## src/rtl/spi_flash_arbiter.sv

```systemverilog
// spi_flash_arbiter
// Shares the configuration SPI flash between two masters. Requester 0 is the
// DFU SPI engine and requester 1 a secondary master. The owner's SPI pins pass
// straight through with no added latency. Chip-select is held high for a
// guard gap between owners. An owner that idles too long while the other side
// waits can be preempted.
//
// Handshake: reqN is a level request. gntN is registered and rises one cycle
// after arbitration in IDLE. The grantee keeps reqN high for as long as it
// wants the bus. It must keep spiN_csel high until it has seen gntN high.
// Dropping reqN releases the bus once spiN_csel is back high. A grant that
// falls while reqN is still high is a preemption (flagged by preempt), and the
// requester must drop reqN and ask again.
module spi_flash_arbiter #(
   parameter int GUARD_CYCLES = 4,
   parameter int IDLE_TIMEOUT = 4096
) (
   input  logic       clk_48mhz,
   input  logic       reset,
   input  logic       req0,
   output logic       gnt0,
   input  logic       spi0_csel,
   input  logic       spi0_clk,
   input  logic       spi0_mosi,
   output logic       spi0_miso,
   input  logic       req1,
   output logic       gnt1,
   input  logic       spi1_csel,
   input  logic       spi1_clk,
   input  logic       spi1_mosi,
   output logic       spi1_miso,
   output logic       spi_csel,
   output logic       spi_clk,
   output logic       spi_mosi,
   input  logic       spi_miso,
   output logic       busy,
   output logic       owner,
   output logic       preempt,
   output logic [1:0] state_dbg
);

   typedef enum logic [1:0] {
      IDLE  = 2'd0,
      GRANT = 2'd1,
      DRAIN = 2'd2,
      GUARD = 2'd3
   } state_t;

   // The timeout fires on the edge where the counter already holds
   // IDLE_TIMEOUT-1 waiting cycles and the current cycle is the last one.
   localparam logic        TIMEOUT_EN   = (IDLE_TIMEOUT != 0);
   localparam logic [15:0] TIMEOUT_LAST = 16'(IDLE_TIMEOUT - 1);
   localparam logic [7:0]  GUARD_LAST   = 8'(GUARD_CYCLES - 1);

   state_t      state, state_nx;
   logic        owner_q, owner_nx;
   logic        last_owner, last_owner_nx;
   logic        gnt0_nx, gnt1_nx, preempt_nx;
   logic [15:0] to_cnt, to_cnt_nx;
   logic [7:0]  guard_cnt, guard_cnt_nx;

   logic own_req, other_req, own_csel, own_clk, own_mosi;
   logic bus_on;
   logic waiting;

   assign own_req   = owner_q ? req1      : req0;
   assign other_req = owner_q ? req0      : req1;
   assign own_csel  = owner_q ? spi1_csel : spi0_csel;
   assign own_clk   = owner_q ? spi1_clk  : spi0_clk;
   assign own_mosi  = owner_q ? spi1_mosi : spi0_mosi;

   // The owner sits idle with csel high while the other requester is queued.
   assign waiting = TIMEOUT_EN && other_req && own_csel;

   // State register and registered outputs; reset forces the bus idle at once.
   always_ff @(posedge clk_48mhz or posedge reset) begin
      if (reset) begin
         state      <= IDLE;
         owner_q    <= 1'b0;
         last_owner <= 1'b1;
         gnt0       <= 1'b0;
         gnt1       <= 1'b0;
         preempt    <= 1'b0;
         to_cnt     <= '0;
         guard_cnt  <= '0;
      end else begin
         state      <= state_nx;
         owner_q    <= owner_nx;
         last_owner <= last_owner_nx;
         gnt0       <= gnt0_nx;
         gnt1       <= gnt1_nx;
         preempt    <= preempt_nx;
         to_cnt     <= to_cnt_nx;
         guard_cnt  <= guard_cnt_nx;
      end
   end

   // Next-state logic: arbitration, release, timeout preemption and guard gap.
   always_comb begin
      state_nx      = state;
      owner_nx      = owner_q;
      last_owner_nx = last_owner;
      gnt0_nx       = 1'b0;
      gnt1_nx       = 1'b0;
      preempt_nx    = 1'b0;
      to_cnt_nx     = '0;
      guard_cnt_nx  = '0;
      case (state)
         IDLE: begin
            if (req0 || req1) begin
               // On a tie, the grant goes to whoever did not hold the bus last.
               if (req0 && req1) owner_nx = ~last_owner;
               else              owner_nx = req1;
               state_nx = GRANT;
               gnt0_nx  = ~owner_nx;
               gnt1_nx  = owner_nx;
            end
         end
         GRANT: begin
            if (!own_req) begin
               // A release takes priority over a timeout on the same edge.
               state_nx = DRAIN;
            end else if (waiting && (to_cnt == TIMEOUT_LAST)) begin
               // Safe to jump straight to GUARD: csel is known to be high.
               state_nx   = GUARD;
               preempt_nx = 1'b1;
            end else begin
               gnt0_nx = ~owner_q;
               gnt1_nx = owner_q;
               if (waiting) to_cnt_nx = to_cnt + 16'd1;
            end
         end
         DRAIN: begin
            if (own_csel) state_nx = GUARD;
         end
         GUARD: begin
            if (guard_cnt == GUARD_LAST) begin
               state_nx      = IDLE;
               last_owner_nx = owner_q;
            end else begin
               guard_cnt_nx = guard_cnt + 8'd1;
            end
         end
         default: state_nx = IDLE;
      endcase
   end

   // Bus mux, driven only by registered state so that pass-through adds no latency.
   assign bus_on    = (state == GRANT) || (state == DRAIN);
   assign spi_csel  = bus_on ? own_csel : 1'b1;
   assign spi_clk   = bus_on ? own_clk  : 1'b0;
   assign spi_mosi  = bus_on ? own_mosi : 1'b0;
   assign spi0_miso = bus_on && !owner_q && spi_miso;
   assign spi1_miso = bus_on &&  owner_q && spi_miso;

   assign busy      = (state != IDLE);
   assign owner     = owner_q;
   assign state_dbg = state;

endmodule

```

## config.mk

```make
export PLATFORM = ihp-sg13g2
export DESIGN_NAME = spi_flash_arbiter
export DESIGN_NICKNAME = d
export VERILOG_FILES = /design/src/rtl/spi_flash_arbiter.sv
export SDC_FILE = /design/constraint.sdc
export NUM_CORES = 1
export LEC_CHECK = 0
export ABC_AREA = 1
export BUFFER_PORTS_ARGS = -buffer_cell sg13g2_buf_2
export CAP_MARGIN = 20
export CORE_MARGIN = 25
export CORE_UTILIZATION = 60
export DETAILED_ROUTE_END_ITERATION = 10
export GPL_ROUTABILITY_DRIVEN = 0
export GPL_TIMING_DRIVEN = 0
export PLACE_DENSITY = 0.95
export SETUP_SLACK_MARGIN = 0.05
export SYNTH_ARGS = -nofsm -noshare
export SYNTH_HDL_FRONTEND = slang
export SYNTH_SLANG_ARGS = --single-unit
```

## constraint.sdc

```tcl
create_clock -name clk_48mhz -period 2.2 [get_ports clk_48mhz]
set_input_delay 0.11 -clock clk_48mhz [delete_from_list [all_inputs] [get_ports clk_48mhz]]
set_output_delay 0.11 -clock clk_48mhz [all_outputs]
set_load 0.005 [all_outputs]
```

==> Yosys cells after proc, flatten, opt, wreduce, memory -nomap -nowiden <==
Index checks and enable logic that the tools add are counted.
{ "classes": {"n_bitwise": 3, "addsub": 2, "mux": 34, "n_reduce_logical": 15, "magnitude_cmp": 0, "div_mod_pow": 0, "multipliers": 0, "n_eq_ne": 9, "shifts": 0} }
{ "ops": {"columns": ["cell", "n"], "rows": [
  ["$mux 16", 4],
  ["$mux 1", 20],
  ["$add 16x1->16 const B", 1],
  ["$eq 16x12->1 const B", 1],
  ["$mux 8", 2],
  ["$mux 2", 5],
  ["$add 8x1->8 const B", 1],
  ["$eq 8x2->1 const B", 1],
  ["$pmux 2 s4", 1],
  ["$logic_and 1x1->1", 7],
  ["$ne 2x2->1 const B", 3],
  ["$eq 2x2->1 const B", 2],
  ["$pmux 1 s2", 2],
  ["$reduce_and 2->1", 2],
  ["$reduce_and 4->1", 1],
  ["$ne 3x3->1 const B", 1],
  ["$not 1->1", 3],
  ["$eq 2x1->1 const B", 1],
  ["$logic_not 2->1", 1],
  ["$logic_or 1x1->1", 2],
  ["$reduce_bool 2->1", 1],
  ["$logic_not 1->1", 1]
]} }
{ "word_totals": {"mem_count": 0, "latch_bits": 0, "ff_bits": 31, "elab_cells": 71, "output_inout_bits": 12, "mem_bits_ro": 0, "ramBits": 0, "in_bits": 11} }

==> Depth between registers and ports, before layout <==
{ "logic_depth": {"word_depth": 7, "mapped_depth": 11, "mapped_depth_nobuf": 11} }

==> Worst setup path after synthesis <==
OpenSTA, ideal clock, no wires.
{ "synth_timing": {"path_kind": "register to register", "from": "reg to_cnt[0]", "to": "reg to_cnt[15]", "t_arrival_ps": 1172, "period_less_slack_ps": 1291, "path_stages_with_launch": 10, "n_path_buf": 0, "setup_time_ps": 119, "t_required_ps": 2081, "slack_ps": 909, "path_cell_list": "dfrbpq_1 -> nand2_2 -> nor3_2 -> nand4_1 -> nor3_2 -> nand4_1 -> nor3_2 -> nand2_2 -> nand2b_2 -> nor2b_2"} }
{ "synth_between": {"elab_chain_len": 5, "elab_cells_between_ends": 7, "cone_classes": "add/sub: 1; eq/ne: 1; mux: 4; reduce/logical: 1"} }
{ "synth_lines": {"columns": ["element", "line", "rtl"], "rows": [
  ["from (decl)", "59", "logic [15:0] to_cnt, to_cnt_nx;"],
  ["from (signal assigned)", "93", "to_cnt <= to_cnt_nx;"],
  ["$add 16x1->16 or $eq 16x12->1 (tied branches)", "130, 123", null],
  ["$mux 16 or $logic_and 1x1->1 (tied branches)", "130, 123", null],
  ["$mux 16 (*)", "123", "end else if (waiting && (to_cnt == TIMEOUT_LAST)) begin"],
  ["$mux 16 (*)", "120", "if (!own_req) begin"],
  ["$mux 16 (*)", "108", "case (state)"],
  ["named net to_cnt_nx[15]", "59", null]
]} }
The timed path passes the listed nets; every way through them passes the cells marked *.
A chain may end at the register's enable or synchronous reset.

==> Worst setup path in the final report <==
Ends and elaborated chain as after synthesis.

==> out/results.txt <==
The flow ran to the end, and the final reports show no timing, DRC or antenna violations. The final worst-path cycle share came out at 71.3%. The tools report the half-perimeter wire length after placement as 3.59 mm.

Count of unresolved DRC violations after routing: 0. For this run, the post-layout net count is 235. The tools report the number of global-route vias before repair as 1282. Internal power comes to 1.06 mW. The summed instance area of the synthesized netlist came out at 0.00276 mm2. In this run the tightest slew margin relative to its limit is 91.2%. After clock tree synthesis, the repair step resized 0 gates. Total count of max-transition violations in the final report: 0. Worst hold-check path type: primary input to flip-flop. The pre-antenna-repair detailed-routing pass consisted of 4 iterations. Of all cell types, the one taking the most synthesized area is sg13g2_dfrbpq_1. The startpoint type of the worst setup path is a flip-flop. Compared with the post-synthesis result, the final layout area differs by 12.2%. In this run the post-CTS setup repair buffer count came out at 0. Per report_power, the clock group accounts for 14.2% of the total. The logs give 0 for the number of antenna violations at the first check in global routing and 84 for the initial detailed-routing violation count. When the netlist entered floorplanning its net count stood at 195. TritonCTS built the clock tree.

The tools report the number of hold violations in the final report as 0. For the overall global routing resource usage, the log shows 4.89%. The design draws 1.38 mW.

The number of clock buffers added by TritonCTS is 9. After floorplanning, the core was divided into 17 placement rows. The library cells used most frequently in the layout, excluding fill and tap cells, are sg13g2_nor2_1, sg13g2_buf_2, sg13g2_dfrbpq_1.

For the post-route worst setup slack, the log shows 0.631 ns. Setup violations remaining at the end of the flow were counted as 0. After detailed routing, the average wire length per cell comes to 20.5 um. Once detail routing completed, the nets flagged for antenna violations numbered 0. The mean instance size in the synthesized netlist is 15.0 um2. The clock reaches the later pin of the worst-skew pair after 0.22 ns. The tree is rooted in a sg13g2_buf_2.

For the number of filler instances in the final layout, the log shows 214. For the worst flop-to-flop path, the logic depth is 9. Relative contribution of sequential cells to total power: 64.5%. The area of the core is 0.00432 mm2. In the post-synthesis netlist, the biggest area contributors are sg13g2_dfrbpq_1, sg13g2_nor2_1, sg13g2_nor3_1. The width of the die works out to 118 um.

The number of placed cells counting well taps was 213. Largest clock skew in the final design: 0.00485 ns. The slew at the pin closest to its max-slew limit is 0.222 ns, and the power share of the combinational group is 21.2%. The worst register-to-register path begins at to_cnt[0]. For the total of warnings raised by yosys, the log shows 1.

The proportion of layout cells with a drive suffix above 1 came out at 18.8%. For this design, the CTS-stage hold fixing added 0 buffers. The summed negative setup slack over all endpoints came out at 0 ns.

Entering global routing, the biggest net connects 9 pins. The count of placed standard cells in the final layout, fillers left out was 223; the vertical die dimension was 118 um. The sum of routed wire length over all layers came out at 4.57 mm. The maximum frequency from static timing analysis is 0.637 GHz, and the total power divided by cell area is 445 mW/mm2. For the worst setup slack after placement, the log shows 0.665 ns. The library cell used most frequently in the layout, excluding fill and tap cells, is sg13g2_nor2_1. Of all nets on the critical path, the largest fanout is 5.

For the worst reg-to-reg setup slack, the log shows 0.63 ns. Setup repair after global routing left no endpoint under its margin. In this run the most critical hold path is launched from req0.

The detailed-route vias per instance came out at 5.70. The clock-pin slew on the worst setup and hold paths is 0.05 ns. Across all layers, the routed design uses 1272 vias. In this run switching power makes up 23.4% of total power. The synthesized instance count was 184. The run gives 63.9% as the starting utilization of the core area.

Tracing the worst setup path back leads to its startpoint at to_cnt[0]. IR analysis of the VDD net gives a maximum drop of 0.00349 V. For this run, the register share of the synthesized area comes to 55.1%.

The run gives 19 as the number of unique standard cell types used by synthesis. The critical path endpoint category is a flip-flop. The floorplan step defined a die boundary enclosing 0.0139 mm2. The flow inserted 0 tap cells.

Summed over all layers, the global routing overflow is 0. The clock passes through at most 2 buffers. The final period demand of the worst path was 1.57 ns. In this run the power spent charging and discharging nets is 0.323 mW.

The cell depth of the worst hold path is 3, and the static leakage power is 87.0 nW. The path type of the worst setup path is flip-flop to flip-flop. The portion of synthesized cell area occupied by the leading cell type is 55.1%, and the antenna diode count is 0. Max-cap violations in this run came to 0.

The data arrival at the endpoint of the critical path came out at 1.67 ns. The logs give 31 for the number of clock sinks and 3 for the number of levels the H-tree was split into. The count of buffers from port buffering was 22. For this run, the leading register cell type out of synthesis is sg13g2_dfrbpq_1. At the worst endpoint, the required time is 2.30 ns. For the I/O pin count, the log shows 23. The post-synthesis sequential element count works out to 31. The max-fanout violation count was 0; the global-route wire length before repair was 7.54 mm. The run gives 0.175 ns as the worst hold slack after final layout.
area by class of cell:
| class | instances | area (um2) | share of cell area (%) |
|---|---|---|---|
| multi-input combinational | 123 | 1070 | 34.7 |
| clock inverter | 1 | 5.44 | 0.176 |
| sequential | 31 | 1520 | 49.1 |
| buffer | 1 | 7.26 | 0.234 |
| inverter | 29 | 158 | 5.10 |
| clock buffer | 9 | 81.6 | 2.64 |
| timing repair buffer | 29 | 250 | 8.09 |
kinds of logic after synthesis:
logic type	share of synthesized area [%]
AO/OA/AOI/OAI	4.61
buffers and inverters	5.99
flip-flops	55.1
AND/OR/NAND/NOR	34.3
layer usage:
metal / global-route usage (%) / routed length, um / up-vias / part of all wire, %
Metal1: - / - / 688 / -
Metal2: 12.9 / 2440 / 567 / 54
Metal3: 7.35 / 2030 / 17 / 44
Metal4: 0 / 90 / 0 / 2.0
Metal5: 0 / 0 / - / 0
metrics by stage:
step | utilization (%) | instance area (um2)
floorplan | - | 2760
global placement | 68.5 | 2960
detailed placement | 69.7 | 3010
CTS | 71.7 | 3100
global route | 71.7 | 3100
finish | 71.7 | 3100
sequential cells by signal (all words and copies together), names as in the netlist:
| register | count |
|---|---|
| gnt0 | 1 |
| state_dbg | 2 |
| preempt | 1 |
| last_owner | 1 |
| guard_cnt | 8 |
| to_cnt | 16 |
| owner | 1 |
| gnt1 | 1 |
worst max-delay path, cell delays in order (launching register included):
cell and delay, ns:
sg13g2_dfrbpq_1 0.22, sg13g2_nand2_2 0.08, sg13g2_nor3_2 0.13, sg13g2_nand4_1 0.22
sg13g2_nor3_2 0.19, sg13g2_nand4_1 0.18, sg13g2_nor3_2 0.18, sg13g2_nand2_2 0.10
sg13g2_nand2b_2 0.04, sg13g2_nor2b_2 0.10
power groups by stage:
stage               Sequential [mW]  Clock [mW]  Combinational [mW]
floorplan                     0.891           0               0.173
global placement              0.900           0               0.279
detailed placement            0.899           0               0.294
CTS                           0.889       0.201               0.295
global route                  0.894       0.225               0.333
finish                        0.889       0.196               0.292
final timing paths:
check / to
setup reg to reg: to_cnt[15]
setup / recovery: to_cnt[15]
min in group asynchronous: to_cnt[0]
hold reg to reg: guard_cnt[0]
hold / removal: gnt0
max in group asynchronous: to_cnt[5]
cell usage after synthesis, types with 2 or more instances:
cell / instances
sg13g2_a21oi_1: 4
sg13g2_dfrbpq_1: 31
sg13g2_inv_1: 29
sg13g2_nand2_1: 23
sg13g2_nand2_2: 4
sg13g2_nand2b_1: 3
sg13g2_nand2b_2: 2
sg13g2_nand3_1: 7
sg13g2_nand4_1: 2
sg13g2_nor2_1: 32
sg13g2_nor2b_1: 6
sg13g2_nor2b_2: 2
sg13g2_nor3_1: 21
sg13g2_nor3_2: 3
sg13g2_nor4_1: 2
sg13g2_o21ai_1: 10
Note: power is estimated with default switching activity, not from simulation.
